**src/rtl/l2_tlb_pkg.sv**
```systemverilog
// l2_tlb_pkg: shared FSM state type and geometry helpers for the L2 TLB search controller
package l2_tlb_pkg;
  typedef enum logic [1:0] {IDLE, SEARCH, RESP} search_state_t;
  function automatic int port_addr_width(input int set_width, input int offset_width);
    return set_width + offset_width + 1;
  endfunction
  function automatic int ignore_lsb(input int page_size);
    return $clog2(page_size);
  endfunction
endpackage

```
**src/rtl/l2_tlb_search_ctrl.sv**
```systemverilog
// l2_tlb_search_ctrl: walks a TLB set two entries per cycle, returns the first hit or a miss.
// Defining L2_SEARCH_PERF_CNT_EN adds saturating hit/miss/stall counters.
module l2_tlb_search_ctrl
  import l2_tlb_pkg::*;
#(
  parameter int ADDR_WIDTH   = 32,
  parameter int PAGE_SIZE    = 4096,
  parameter int SET_WIDTH    = 5,
  parameter int OFFSET_WIDTH = 4,
  localparam int PA = port_addr_width(SET_WIDTH, OFFSET_WIDTH)
) (
  input  logic                    clk_i,
  input  logic                    rst_ni,
  input  logic                    req_valid_i,
  output logic                    req_ready_o,
  input  logic [ADDR_WIDTH-1:0]   req_addr_i,
  input  logic                    req_rw_i,
  input  logic                    cfg_we_i,
  input  logic [PA-1:0]           cfg_waddr_i,
  output logic                    ram_we_o,
  output logic [PA-1:0]           port0_addr_o,
  output logic [PA-1:0]           port1_addr_o,
  output logic [OFFSET_WIDTH-1:0] offset_addr_d_o,
  output logic                    output_valid_o,
  output logic                    output_sent_o,
  output logic [ADDR_WIDTH-1:0]   in_addr_o,
  output logic                    rw_type_o,
  input  logic                    hit_i,
  input  logic                    master_i,
  input  logic                    multi_hit_i,
  input  logic                    prot_i,
  input  logic [PA-1:0]           hit_addr_i,
  output logic                    resp_valid_o,
  input  logic                    resp_ready_i,
  output logic                    resp_hit_o,
  output logic                    resp_master_o,
  output logic                    resp_multi_o,
  output logic                    resp_prot_o,
  output logic [PA-1:0]           resp_addr_o
`ifdef L2_SEARCH_PERF_CNT_EN
  ,
  output logic [31:0]             hit_cnt_o,
  output logic [31:0]             miss_cnt_o,
  output logic [31:0]             stall_cnt_o
`endif
);
  localparam int IGNORE_LSB = ignore_lsb(PAGE_SIZE);
  search_state_t state;
  logic [OFFSET_WIDTH:0] cnt;
  logic issued_q;
  logic cfg_we;
  logic issue;
  logic done;
  logic [SET_WIDTH-1:0] set_idx;
  // Reset also masks the combinational outputs so everything reads 0 while held.
  assign cfg_we = cfg_we_i && rst_ni;
  assign set_idx = in_addr_o[IGNORE_LSB +: SET_WIDTH];
  assign output_valid_o = issued_q;
  always_comb begin
    issue = state == SEARCH && !cfg_we && !cnt[OFFSET_WIDTH];
    done = state == SEARCH && output_valid_o && (hit_i || offset_addr_d_o == '1);
    req_ready_o = rst_ni && state == IDLE;
    ram_we_o = cfg_we;
    port0_addr_o = cfg_we ? cfg_waddr_i : issue ? {1'b0, set_idx, cnt[OFFSET_WIDTH-1:0]} : '0;
    port1_addr_o = issue ? {1'b1, set_idx, cnt[OFFSET_WIDTH-1:0]} : '0;
    resp_valid_o = state == RESP;
    output_sent_o = state == RESP && resp_ready_i;
  end
  always_ff @(posedge clk_i or negedge rst_ni) begin
    if (!rst_ni) begin
      state <= IDLE;
      cnt <= '0;
      issued_q <= 1'b0;
      offset_addr_d_o <= '0;
      in_addr_o <= '0;
      rw_type_o <= 1'b0;
      resp_hit_o <= 1'b0;
      resp_master_o <= 1'b0;
      resp_multi_o <= 1'b0;
      resp_prot_o <= 1'b0;
      resp_addr_o <= '0;
    end else begin
      // A read issued in the hit cycle is dropped; its data would never be compared.
      issued_q <= issue && !(output_valid_o && hit_i);
      if (issue) begin
        offset_addr_d_o <= cnt[OFFSET_WIDTH-1:0];
        cnt <= cnt + 1'b1;
      end
      case (state)
        IDLE: if (req_valid_i) begin
          state <= SEARCH;
          in_addr_o <= req_addr_i;
          rw_type_o <= req_rw_i;
          cnt <= '0;
        end
        SEARCH: if (done) begin
          state <= RESP;
          resp_hit_o <= hit_i;
          resp_master_o <= hit_i && master_i;
          resp_multi_o <= hit_i && multi_hit_i;
          resp_prot_o <= hit_i && prot_i;
          resp_addr_o <= hit_i ? hit_addr_i : '0;
        end
        RESP: if (resp_ready_i) state <= IDLE;
        default: state <= IDLE;
      endcase
    end
  end
`ifdef L2_SEARCH_PERF_CNT_EN
  always_ff @(posedge clk_i or negedge rst_ni) begin
    if (!rst_ni) begin
      hit_cnt_o <= '0;
      miss_cnt_o <= '0;
      stall_cnt_o <= '0;
    end else begin
      if (done && hit_i && hit_cnt_o != '1) hit_cnt_o <= hit_cnt_o + 1'b1;
      if (done && !hit_i && miss_cnt_o != '1) miss_cnt_o <= miss_cnt_o + 1'b1;
      if (state == SEARCH && cfg_we && !cnt[OFFSET_WIDTH] && stall_cnt_o != '1) stall_cnt_o <= stall_cnt_o + 1'b1;
    end
  end
`endif
endmodule

```
**config.mk**
```make
export PLATFORM = ihp-sg13g2
export DESIGN_NAME = l2_tlb_search_ctrl
export DESIGN_NICKNAME = d
export VERILOG_FILES = /design/src/rtl/l2_tlb_pkg.sv /design/src/rtl/l2_tlb_search_ctrl.sv
export SDC_FILE = /design/constraint.sdc
export NUM_CORES = 1
export LEC_CHECK = 0
export ABC_AREA = 1
export BUFFER_PORTS_ARGS = -buffer_cell sg13g2_buf_4
export CAP_MARGIN = 15
export CORE_ASPECT_RATIO = 1.2
export CORE_UTILIZATION = 47
export DETAILED_ROUTE_END_ITERATION = 7
export PLACE_DENSITY = 0.8
export SLEW_MARGIN = 40
export SYNTH_ARGS = -nofsm -noshare
export SYNTH_HDL_FRONTEND = slang
export SYNTH_SLANG_ARGS = --single-unit
```
**constraint.sdc**
```tcl
create_clock -name clk_i -period 1 [get_ports clk_i]
set_input_delay 0.2 -clock clk_i [delete_from_list [all_inputs] [get_ports clk_i]]
set_output_delay 0.2 -clock clk_i [all_outputs]
set_load 0.005 [all_outputs]
```
==> flow_summary.toml <==
[placement]
gp_congestion = 0.543
place_ws_ps = -58.9
dpl.hpwl_um = 9110
place_inst = 391
place_area_um2 = 6870
port-buffer-count = 137

[status]
violations = "max-fanout violations, negative setup slack"
status = "finished with violations"

[synth]
yosys_warnings = 1
synth_area_um2 = 4570
ys_ff_latch = 59
yosysUniqueCellTypes = 25
synth_top_cells_by_area = "dfrbpq_1 63%, mux2_1 11%, nand2_1 8.3%"
synthCells = 219
syn-num-nets = 281
synth_top_area_share_pct = 63.3
synth_area_leader_cell = "dfrbpq_1"
ys_seq_area_share_pct = 63.3
syn_area_per_cell_um2 = 20.8

[worst_setup_path]
path_class = "reg -> out"
slowest_stage = "dfrbpq_2"
crit_buf_inv = 5
cp_data_arrival_time_ps = 1200
cp.required_ps = 800
critPathCaptureType = "primary output"
cpPeakStageDelay_ps = 210
crit_family = "buffers and inverters"
crit_fanout = 3
cp-start-kind = "flop"
path_cells = "inv_8 -> nand2_2 -> nor2_2 -> buf_1 -> buf_1 -> nand2_2 -> inv_2 -> a21o_1 -> buf_4"

[die]
core-area_um2 = 9450
pin_count = 138
start_util_pct = 48.3
chipHeight_um = 143
dieArea_um2 = 17900
tap_cells = 0
num_rows = 28
die_x_um = 125

[timing]
worst_pin_slew_ps = 241
fin_skew_ps = 4.46
maxSlewViolCount = 0
period_needed_ps = 1400
fin_ws_ps = -395
relSlewSlack_pct = 90.4
fmax_mhz = 717
fanout_violations = 1
period_share_pct = 140
grt_setup_unrepaired = "true"
final.setup.tns_ps = -10770
finalHoldViolCount = 0
setup_violations = 43

[grt]
antenna_found_initial = 0
grt_pass1_wl_um = 17600
grt_pass1_vias = 2378
grt_max_degree = 17
grt-ovfl-total = 0
track_usage_pct = 9.43

[cells_and_area]
post_layout_nonfiller_instances = 441
diodes = 0
fill_cells = 356
multiInputGateArea_um2 = 1470
finalInstanceArea_um2 = 7720
regArea_um2 = 2890
fin_nets = 500
layout-drive-gt1-share_pct = 47.8
syn_to_final_growth_pct = 69.1

[routing]
drt_wl_total_um = 12600
dr_wl_metal4_um = 433
drt_iter0_drc = 145
drc = 0
ant_nets = 0
drtPass1Iterations = 4
post_drt_wl_per_cell_um = 28.6
wl_metal2_um = 7730
route.metal3.wl_um = 4460
vias = 2318
via_per_inst = 5.26

[min_path]
hold_path.class = "in -> reg"

[power_and_ir_drop]
total_power_mw = 10.8
power.leakage_nw = 195
powerDensity_nw_per_um2 = 1400
irDropWorstVdd_uv = 16900

[clocking]
cts_tree = "done"
clk_latency_ps = 330
cts_root_buf = "buf_4"
cts.htree.levels = 4
cts_buffers = 17
clock_path_buffers = 2
cts.clk_slew.worst_paths_ps = 30
numClockSinks = 59

[run]
maxCapViolCount = 0
routing by layer:
layer	global-route usage (%)	up-vias	part of all wire [%]
Metal4	0.331	0	3.4
Metal1	-	1204	-
Metal3	12.4	65	35
Metal2	27.3	1049	61
Metal5	0	-	0
state kept, by name, indices dropped and copies added, names as in the netlist:
register,count
rw_type_o,1
resp_addr_o,10
offset_addr_d_o,4
resp_hit_o,1
state,2
resp_multi_o,1
resp_prot_o,1
in_addr_o,32
resp_master_o,1
cnt,5
output_valid_o,1
synth_stat cells (all sizes together):
| library cell | count |
|---|---|
| nand2 | 54 |
| mux2 | 28 |
| xnor2 | 1 |
| buf | 9 |
| a21oi | 3 |
| nand2b | 2 |
| nor2b | 2 |
| nand3 | 1 |
| and3 | 2 |
| a21o | 13 |
| o21ai | 7 |
| dfrbpq | 59 |
| nand4 | 1 |
| nor2 | 12 |
| inv | 19 |
| nor3 | 5 |
| nor4 | 1 |
final cells by class:
type	instances	area share, %
sequential	59	37.5
multi-input combinational	132	19.0
clock inverter	5	0.353
clock buffer	17	5.08
inverter	19	1.60
timing repair buffer	209	36.4
repair_timing:
action,CTS,global route
hold buffers,0,1
endpoints found under the setup margin,30,65
endpoints found under the hold margin,0,1
pin swaps,9,5
setup buffers,24,8
resized for setup,30,20
worst paths after layout:
path | startpoint | endpoint | slack (ps) | depth (start not counted)
setup / recovery | state[1] | port0_addr_o[3] | -400 | 9
hold / removal | req_addr_i[13] | in_addr_o[13] | 40 | 3
setup reg to reg | state[1] | offset_addr_d_o[1] | -320 | 15
hold reg to reg | resp_addr_o[6] | resp_addr_o[6] | 290 | 2
max in group asynchronous | rst_ni | resp_hit_o | 280 | 4
min in group asynchronous | rst_ni | in_addr_o[11] | 200 | 2
cell families (layout without fill, tap and decap cells):
kind of cell,Yosys count,in the layout,share of synthesized area [%]
AND/OR/NAND/NOR,80,80,14.8
flip-flops,59,59,63.3
multiplexers,28,28,11.1
buffers and inverters,28,250,4.81
AO/OA/AOI/OAI,23,23,5.60
XOR/XNOR,1,1,0.318
placed cells by master, fill, tap and decap left out:
master,instances
inv_1,21
and3_1,1
inv_8,1
nand2_2,4
a21o_1,13
nor2b_1,1
nand2_1,50
buf_4,132
nor2b_2,1
dfrbpq_2,2
dfrbpq_1,57
nand4_1,1
inv_2,1
nor2_2,7
mux2_1,28
nor4_2,1
nand2b_2,1
buf_8,34
inv_4,1
a21oi_1,3
buf_2,23
nor3_2,2
nor3_1,3
and3_2,1
nand3_1,1
dlygate4sd3_1,1
buf_1,36
xnor2_1,1
o21ai_1,7
nor2_1,5
nand2b_1,1
report_power, final:
group	total, mW	internal [mW]	switching [mW]
registers	5.11	4.68	0.430
logic	3.82	2.48	1.34
clock network	1.91	1.22	0.692
total	10.8	8.38	2.46
metrics by stage:
stage	utilization, %	hold WS [ps]
global placement	72.8	277
finish	81.7	35.0
CTS	80.3	21.4
detailed placement	72.8	283
floorplan	-	273
global route	81.7	4.30
tightest hold or removal path: stages:
cell     delay, ps
buf_4           60
nand2_1         30
o21ai_1         40
No activity file was read; power rests on OpenSTA's default activity.
